$ cat config.mk
export PLATFORM = ihp-sg13g2
export DESIGN_NAME = pc_sequencer
export DESIGN_NICKNAME = d
export VERILOG_FILES = /design/src/rtl/pc_sequencer.sv
export SDC_FILE = /design/constraint.sdc
export NUM_CORES = 1
export LEC_CHECK = 0
export BUFFER_PORTS_ARGS = -buffer_cell sg13g2_buf_2
export CORE_MARGIN = 30
export CORE_UTILIZATION = 50
export CTS_CLUSTER_DIAMETER = 40
export DETAILED_ROUTE_END_ITERATION = 7
export PLACE_DENSITY = 0.71
export SLEW_MARGIN = 30
export SYNTH_ARGS = -nofsm -noshare
export SYNTH_HDL_FRONTEND = slang
export SYNTH_SLANG_ARGS = --single-unit
$ cat constraint.sdc
create_clock -name i_clk -period 2.3 [get_ports i_clk]
set_input_delay 0 -clock i_clk [delete_from_list [all_inputs] [get_ports i_clk]]
set_output_delay 0 -clock i_clk [all_outputs]
set_load 0.005 [all_outputs]
$ cat src/rtl/pc_sequencer.sv
// pc_sequencer: program-counter sequencer with a circular return-address stack.
//
// Keeps the current fetch word address, selects the next one from the
// sequential, branch, jump and return paths, and keeps a small
// return-address stack that jal pushes and ret pops.
//
// Ports:
//   i_clk        - clock; all state updates on the rising edge
//   i_rst_n      - asynchronous active-low reset
//   i_stall      - hold PC and return stack this cycle
//   i_beq/i_bne  - conditional branch decodes, qualified by i_zero
//   i_zero       - ALU zero flag for the current instruction
//   i_j/i_jal    - jump and jump-and-link decodes
//   i_ret        - return decode (jr $ra)
//   i_imm26      - instruction immediate; low 16 bits are the branch offset
//   i_jr_target  - register jump address used when the stack is empty
//   o_pc         - current fetch word address
//   o_pc_inc     - o_pc + 1 (wraps)
//   o_pcsrc      - redirect taken this cycle
//   o_target     - selected redirect address (branch target when no redirect)
//   o_ras_empty  - stack holds no entries
//   o_ras_full   - stack holds RAS_DEPTH entries
//   o_ras_ovf    - sticky: a push overwrote a valid entry; cleared by reset only
//
// Parameters: PC_W must be 26..30, RAS_DEPTH a power of two in 2..16.
module pc_sequencer #(
  parameter int              PC_W      = 30,
  parameter int              RAS_DEPTH = 4,
  parameter logic [PC_W-1:0] RESET_PC  = '0
) (
  input  logic            i_clk,
  input  logic            i_rst_n,
  input  logic            i_stall,
  input  logic            i_beq,
  input  logic            i_bne,
  input  logic            i_zero,
  input  logic            i_j,
  input  logic            i_jal,
  input  logic            i_ret,
  input  logic [25:0]     i_imm26,
  input  logic [PC_W-1:0] i_jr_target,
  output logic [PC_W-1:0] o_pc,
  output logic [PC_W-1:0] o_pc_inc,
  output logic            o_pcsrc,
  output logic [PC_W-1:0] o_target,
  output logic            o_ras_empty,
  output logic            o_ras_full,
  output logic            o_ras_ovf
);

  localparam int PTR_W = $clog2(RAS_DEPTH);
  localparam int CNT_W = $clog2(RAS_DEPTH + 1);
  localparam logic [CNT_W-1:0] CNT_MAX = CNT_W'(RAS_DEPTH);

  logic [PC_W-1:0]  pc_reg;
  logic [PTR_W-1:0] ptr_reg;    // next slot to write; top of stack is ptr_reg - 1
  logic [CNT_W-1:0] count_reg;
  logic             ovf_reg;
  logic [PC_W-1:0]  ras_mem [RAS_DEPTH];

  logic [PC_W-1:0]  pc_inc;
  logic [PC_W-1:0]  branch_target;
  logic [PC_W-1:0]  jump_target;
  logic [PC_W-1:0]  ret_target;
  logic [PC_W-1:0]  ras_top;
  logic [PTR_W-1:0] top_idx;
  logic             branch_taken;
  logic             ras_empty;
  logic             ras_full;
  logic             pcsrc;
  logic [PC_W-1:0]  target;
  logic             push;
  logic             pop;

  assign pc_inc        = pc_reg + PC_W'(1);
  assign branch_target = pc_inc + {{(PC_W-16){i_imm26[15]}}, i_imm26[15:0]};
  assign branch_taken  = (i_beq & i_zero) | (i_bne & ~i_zero);

  // Jumps keep the region bits above the 26-bit field from the incremented PC;
  // with a 26-bit PC there are no region bits left.
  generate
    if (PC_W > 26) begin : g_jump_region
      assign jump_target = {pc_inc[PC_W-1:26], i_imm26};
    end else begin : g_jump_flat
      assign jump_target = i_imm26;
    end
  endgenerate

  assign ras_empty  = (count_reg == '0);
  assign ras_full   = (count_reg == CNT_MAX);
  assign top_idx    = ptr_reg - PTR_W'(1);
  assign ras_top    = ras_mem[top_idx];
  assign ret_target = ras_empty ? i_jr_target : ras_top;

  // Return beats jump/jal, which beat a taken branch. With no redirect the
  // branch target is still presented on o_target.
  always_comb begin
    pcsrc  = 1'b0;
    target = branch_target;
    if (i_ret) begin
      pcsrc  = 1'b1;
      target = ret_target;
    end else if (i_j || i_jal) begin
      pcsrc  = 1'b1;
      target = jump_target;
    end else if (branch_taken) begin
      pcsrc  = 1'b1;
    end
  end

  // ret suppresses a simultaneous jal push; a ret on an empty stack is a no-op.
  assign push = ~i_stall & i_jal & ~i_ret;
  assign pop  = ~i_stall & i_ret & ~ras_empty;

  always_ff @(posedge i_clk or negedge i_rst_n) begin
    if (!i_rst_n) begin
      pc_reg    <= RESET_PC;
      ptr_reg   <= '0;
      count_reg <= '0;
      ovf_reg   <= 1'b0;
    end else begin
      if (!i_stall) begin
        pc_reg <= pcsrc ? target : pc_inc;
      end
      if (pop) begin
        ptr_reg   <= ptr_reg - PTR_W'(1);
        count_reg <= count_reg - CNT_W'(1);
      end else if (push) begin
        // When full the write slot is the oldest entry, so the circular
        // pointer overwrites it and the count stays saturated.
        ptr_reg <= ptr_reg + PTR_W'(1);
        if (ras_full) begin
          ovf_reg <= 1'b1;
        end else begin
          count_reg <= count_reg + CNT_W'(1);
        end
      end
    end
  end

  // Stack storage has no reset; an empty count makes stale entries invisible.
  always_ff @(posedge i_clk) begin
    if (i_rst_n && push) begin
      ras_mem[ptr_reg] <= pc_inc;
    end
  end

  assign o_pc        = pc_reg;
  assign o_pc_inc    = pc_inc;
  assign o_pcsrc     = pcsrc;
  assign o_target    = target;
  assign o_ras_empty = ras_empty;
  assign o_ras_full  = ras_full;
  assign o_ras_ovf   = ovf_reg;

endmodule

==> impl_metrics.yaml, run 1 <==
clock_tree:
  clk_latency_ns: 0.38
  path_clk_slew_ns: 0.03
  cts_max_level: 5
  clock_sinks: 156
  root_buffer: "buf_8"
  cts_buffers: 49
  cts_tree: "done"
  ctsLongestPathBuffers: 3
synthesis:
  yosys.area.top_type: "dfrbpq_1"
  synth.distinct_cells: 37
  syn-cell-area_sq_mm: 0.0190
  yosys_warnings: 1
  syn_avg_cell_area_sq_um: 14.9
  synthCells: 1273
  synth_seq_cells: 156
  netlist.area_leader.share: 0.402
  ys_seq_area_frac: 0.402
  synth.area.top_cells: "dfrbpq_1 40%, o21ai_1 6.4%, mux4_1 6.0%, nor2_1 5.5%, a21oi_1 5.4%"
  ys.flop_type: "dfrbpq_1"
floorplan:
  initial_core_util: 0.507
  fp-row-count: 51
  die_width_um: 255
  io_pins: 159
  dieArea_sq_mm: 0.0650
  n_tap_cell: 0
  die_h_um: 255
  core_sq_mm: 0.0375
setup_path:
  cp_num_cells: 20
  cp_top_family: "simple AND/OR/NAND/NOR gates"
  crit_buf_inv: 8
  regToRegStartpoint: "o_pc[2]"
  cpPeakStageDelay_ns: 0.23
  reg2reg_slack_ns: -0.47
  reg2regPathDepth: 21
  critPathSlowestCell: "nor4_2"
  crit_type: "reg -> out"
  cp.required_ns: 2.30
  arrival_ns: 2.89
  start_kind: "flip-flop"
  cp-end-kind: "output port"
  path_max_fanout: 5
  startpoint: "o_pc[2]"
  timing.rr.end: "o_pc[10]"
  cp-endpoint: "o_target[27]"
  cp_common_cell: "buf_2"
  path_cells: "nand4_1 -> buf_2 -> buf_1 -> nor4_2 -> buf_2 -> and2_2 -> and2_2 -> buf_2 -> nand2_2 -> xnor2_1 -> inv_4 -> nand4_1 -> buf_4 -> buf_1 -> nor4_2 -> nand4_1 -> a21oi_2 -> xnor2_1 -> o21ai_1 -> buf_2"
drt:
  routed_via_density: 6.17
  ant_nets: 0
  vias: 11668
  routed_wl_um: 54600
  firstDrtPassIters: 5
  drc: 0
  wl_per_cell_um: 28.9
  drt-initial-drc-count: 952
layout:
  layout-drive-gt1-share: 0.202
  syn2layout_area_growth_pct: 33.9
  multiInputGateArea_sq_mm: 0.0102
  nets: 1952
  fillers: 1839
  seq_area_sq_mm: 0.00765
  fin_area_sq_mm: 0.0254
  antennaDiodeCount: 0
  largest_reg_flops: 120
sta:
  layout_min_cycle_time_ns: 2.89
  drv_fanout: 1
  holdWs_ns: 0.0199
  timing.max_slew.rel_slack: 0.821
  tightest_slew_ns: 0.449
  clock_skew_ns: 0.0147
  grt_setup_unrepaired: "yes"
  finalSetupViolations: 43
  fmax_ghz: 0.346
  finalHoldViolations: 0
  drv_slew: 0
  fin_ws_ns: -0.588
  fin_crit_sh: 1.26
power:
  p_total_mw: 14.3
  sequentialPowerShare: 0.405
  p_int_mw: 10.0
  clkPwrFrac: 0.213
  p_per_area_mw_per_mm2: 564
  swShare: 0.300
  peakVddDrop_uv: 9250
  power_frac_comb: 0.382
  p_switching_mw: 4.30
  leakagePower_nw: 923
grt:
  grt_pass1_wl_um: 81100
  grt_max_degree: 17
  grt.overflow.total: 0
  antenna_found_initial: 0
  first_global_vias: 11227
  grt_usage: 0.108
run_status:
  failed_checks: "fanout limit, setup timing"
  status: "finished, violations left"
hold_path:
  worst_hold_path_type: "in -> reg"
placed_design:
  routabilityCongestion: 0.541
  dp_hpwl_um: 40400
  io_buffers: 158
  placed_area_sq_mm: 0.0223
job:
  drv_cap: 0
==> metrics by stage <==
stage	setup WS, ns	cells	util	setup TNS [ns]
global route	-0.743	1890	0.679	-18.03
floorplan	-0.219	1392	-	-0.770
CTS	-0.352	1871	0.669	-6.45
finish	-0.588	1890	0.679	-12.94
global placement	-0.0145	1693	0.595	-0.0167
detailed placement	-0.107	1693	0.595	-0.515
==> per-layer routing <==
layer,GRT usage,routed length (um)
Metal4,0.00809,3970
Metal2,0.264,26500
Metal3,0.169,24000
Metal5,0,144
==> synth_stat cells (all sizes together) (30+ instances only) <==
library cell and count:
a21oi 113, buf 125, xnor2 54, inv 66
nor3 31, mux2 36, o21ai 135, nand3 31
nor2 147, mux4 30, nand2 136, dfrbpq 156
==> layout by cell type, fill, tap and decap left out, types with 14 or more instances in the layout <==
cell,netlist,final
nor2b_1,17,15
nor2_1,145,134
nor3_1,29,26
buf_8,5,41
buf_1,110,314
o21ai_1,135,135
a21oi_1,113,94
a21oi_2,0,19
and2_1,18,14
buf_16,0,16
buf_2,6,239
mux2_1,35,32
mux4_1,30,30
dfrbpq_1,156,149
a221oi_1,16,16
nand2_1,135,126
xnor2_1,54,54
nand2b_1,19,19
nand3_1,31,31
a22oi_1,23,23
inv_1,63,63
a21o_1,14,14
tiehi,1,120
nand4_1,18,18
==> worst reg2reg max path, delay by kind of cell, from the launching register on <==
kind	cells	stage delay, ns
flip-flops	1	0.19
AO/OA/AOI/OAI	3	0.29
buffers and inverters	9	0.83
AND/OR/NAND/NOR	9	1.34
==> worst min-delay path by stage <==
| stage | slack (ns) | startpoint | cells after the start | endpoint |
|---|---|---|---|---|
| after CTS | 0.003 | i_jr_target[14] | 5 | o_pc[14] |
| after global placement | 0.20 | i_rst_n | 1 | o_pc[25] |
| after global routing | 0.02 | i_ret | 4 | o_pc[26] |
| after floorplan | 0.1 | i_rst_n | 0 | count_reg[0] |
| final | 0.02 | i_jr_target[28] | 6 | o_pc[28] |
| after detailed placement | 0.21 | i_rst_n | 1 | o_pc[25] |
==> final cells by class <==
type                    instances  share of cell area
clock buffers                  50              0.0594
inverters                      66              0.0149
clock inverters                 4            0.000856
multi-input cells             925               0.402
repair buffers                569               0.187
flip-flops and latches        156               0.301
tie cells                     120              0.0342
==> power groups by stage <==
stage	registers [mW]	clock network, mW	logic, mW
3_3_place_gp	5.78	0	4.74
2_1_floorplan	5.61	0	3.25
6_report	5.81	3.06	5.48
3_5_place_dp	5.82	0	4.86
5_1_grt	5.89	3.20	5.96
4_1_cts	5.80	3.06	5.18
==> kinds of logic after synthesis <==
family	Yosys count	synth area share
compound gates	301	0.153
xor+xnor	63	0.0481
buf+inv	191	0.0733
flops	156	0.402
mux	66	0.0946
other cells	1	0.000382
simple gates	495	0.228
==> what timing repair did <==
action,4_1_cts,5_1_grt
setup buffers,132,52
hold endpoints to repair,6,0
gates resized for setup,63,67
pin swaps,39,52
setup endpoints to repair,33,52
hold buffers,5,0
Power figures use the tool's default switching activity.
==> run 2, diff against run 1 <==
Settings changed: CORE_MARGIN 30 to 20, SKIP_CTS_REPAIR_TIMING set to 1.
==> run 2 against run 1 <==
  * The run still ends with fanout limit, setup timing unresolved
  * Clock power about the same
  * Fmax down 3.7%
  * Global-route usage grew 0.74 points
  * Die area fell by 15%
  * First-iteration DRC count shrank 4.0%
  * Total power shrank 1.3%
  * Final area is 1.9% lower
  * Register-to-register slack hardly changed
  * Core utilization barely moved
  * Sequential power about the same
  * Flip-flop and latch count is the same
  * Critical path type unchanged
  * Largest power group unchanged
  * Highest routed layer unchanged
==> impl_metrics.yaml, run 2 (same netlist as run 1, synthesis figures left out) <==
sta:
  drv_fanout: 1
  fmax_ghz: 0.333
  finalSetupViolations: 54
  fin_crit_sh: 1.30
  layout_min_cycle_time_ns: 3.00
  fin_ws_ns: -0.700
  finalHoldViolations: 0
  drv_slew: 0
  clock_skew_ns: 0.00951
  grt_setup_unrepaired: "yes"
  tightest_slew_ns: 0.368
  timing.max_slew.rel_slack: 0.853
drt:
  route.metal4.wl_um: 3910
  firstDrtPassIters: 4
  top_layer_used: "Metal5"
  ant_nets: 0
  routed_via_density: 6.19
  wl_per_cell_um: 28.3
  routed_wl_um: 51700
  drt-initial-drc-count: 914
  dr_wl_metal3_um: 22900
  vias: 11303
  drt-metal2-wl_um: 24800
  drc: 0
layout:
  nets: 1887
  post-route-util: 0.679
  layout-drive-gt1-share: 0.181
  syn2layout_area_growth_pct: 31.3
  final_common_cell: "buf_1"
  largest_reg_flops: 120
  antennaDiodeCount: 0
  fin_cells: 1825
  fin_area_sq_mm: 0.0250
  layout_common_cells: "287 x buf_1, 194 x buf_2, 148 x dfrbpq_1"
setup_path:
  regToRegStartpoint: "o_pc[3]"
  cp.required_ns: 2.30
  cp_common_cell: "buf_2"
  start_kind: "flip-flop"
  arrival_ns: 3.00
  cpPeakStageDelay_ns: 0.23
  timing.rr.end: "o_pc[22]"
  reg2regPathDepth: 21
  crit_type: "reg -> out"
  path_cells: "nand4_1 -> buf_2 -> buf_1 -> buf_8 -> nor4_2 -> xnor2_1 -> inv_2 -> a21oi_2 -> o21ai_1 -> a21o_1 -> a221oi_1 -> buf_2 -> and3_1 -> nand4_1 -> a21oi_2 -> xnor2_1 -> o21ai_1 -> buf_2"
  critPathSlowestCell: "nor4_2"
  cp-end-kind: "output port"
  path_max_fanout: 7
  reg2reg_slack_ns: -0.48
placed_design:
  io_buffers: 158
  dp.cells: 1671
  placed_area_sq_mm: 0.0222
  routabilityCongestion: 0.515
  dp_hpwl_um: 38800
clock_tree:
  cts_buffers: 49
  clock_sinks: 156
  cts_tree: "done"
  clk_latency_ns: 0.37
  path_clk_slew_ns: 0.03
  cts_max_level: 5
  root_buffer: "buf_8"
  ctsLongestPathBuffers: 3
run_status:
  failed_checks: "fanout limit, setup timing"
  status: "finished, violations left"
floorplan:
  die_h_um: 235
  fp-row-count: 50
  die_width_um: 235
  io_pins: 159
  n_tap_cell: 0
  initial_core_util: 0.517
  core_sq_mm: 0.0367
  dieArea_sq_mm: 0.0552
grt:
  grt.overflow.total: 0
  grt_pass1_wl_um: 73400
  grt_max_degree: 17
  antenna_found_initial: 0
  grt_usage: 0.115
  first_global_vias: 10646
power:
  p_per_area_mw_per_mm2: 567
  p_total_mw: 14.2
  leakagePower_nw: 906
  peakVddDrop_uv: 7560
hold_path:
  hold_start: "i_jr_target[0]"
  hold_end: "o_pc[0]"
  worst_hold_path_type: "in -> reg"
  hold_depth: 4
job:
  drv_cap: 0
[run 2: cell types whose count changed in the layout (fill, tap and decap cells not counted), moves of 3 or more]
cell and change:
a21oi_1 +5, a21oi_2 -5, buf_1 -27, buf_2 -45, buf_8 +5, inv_4 +3, mux2_1 +3, mux2_2 -3
nor2_1 +3, nor2_2 -3
[run 2: per-layer routing]
layer | track usage | up-vias
Metal4 | 0.00549 | 15
Metal3 | 0.190 | 545
Metal2 | 0.274 | 5222
Metal5 | 0 | -
Metal1 | - | 5521
[run 2: final cells by class]
cell class / instances / area (sq um)
multi-input cells: 925 / 10200
inverters: 66 / 392
flip-flops and latches: 156 / 7660
clock buffers: 50 / 1510
repair buffers: 504 / 4310
tie cells: 120 / 871
fillers: 1788 / 11800
clock inverters: 4 / 21.8
[run 2: how the worst max path moves through the flow]
stage            start           end  slack (ns)  cells past startpoint
2_1_floorplan  o_pc[4]      o_pc[28]       -0.22                     16
3_3_place_gp   o_pc[2]      o_pc[28]       -0.06                     16
3_5_place_dp   o_pc[1]      o_pc[28]       -0.14                     16
4_1_cts        o_pc[1]  o_target[27]       -0.57                     17
5_1_grt        o_pc[3]  o_target[27]       -0.85                     18
6_report       o_pc[3]  o_target[27]       -0.70                     18
[run 2: critical path: cells and delay by family (launching register included)]
kind / cells / cell delay (ns)
DFF: 1 / 0.19
and+or+nand+nor: 4 / 0.79
AOI/OAI and AO/OA: 6 / 0.66
buffers and inverters: 6 / 0.67
xor gates and xnor gates: 2 / 0.32
[run 2: metrics by stage]
stage	hold slack, ns	TNS, ns	worst slack [ns]
after floorplan	0.0970	-0.770	-0.219
after global placement	0.227	-0.352	-0.0621
after detailed placement	0.229	-1.41	-0.141
after CTS	-0.167	-8.67	-0.566
after global routing	0.0129	-24.52	-0.853
final	0.00689	-17.40	-0.700
[run 2: report_power, final]
group | total [mW] | switching (mW) | internal (mW)
clock network | 3.04 | 0.972 | 2.07
registers | 5.80 | 0.507 | 5.29
logic | 5.31 | 2.70 | 2.61
total | 14.2 | 4.18 | 9.97
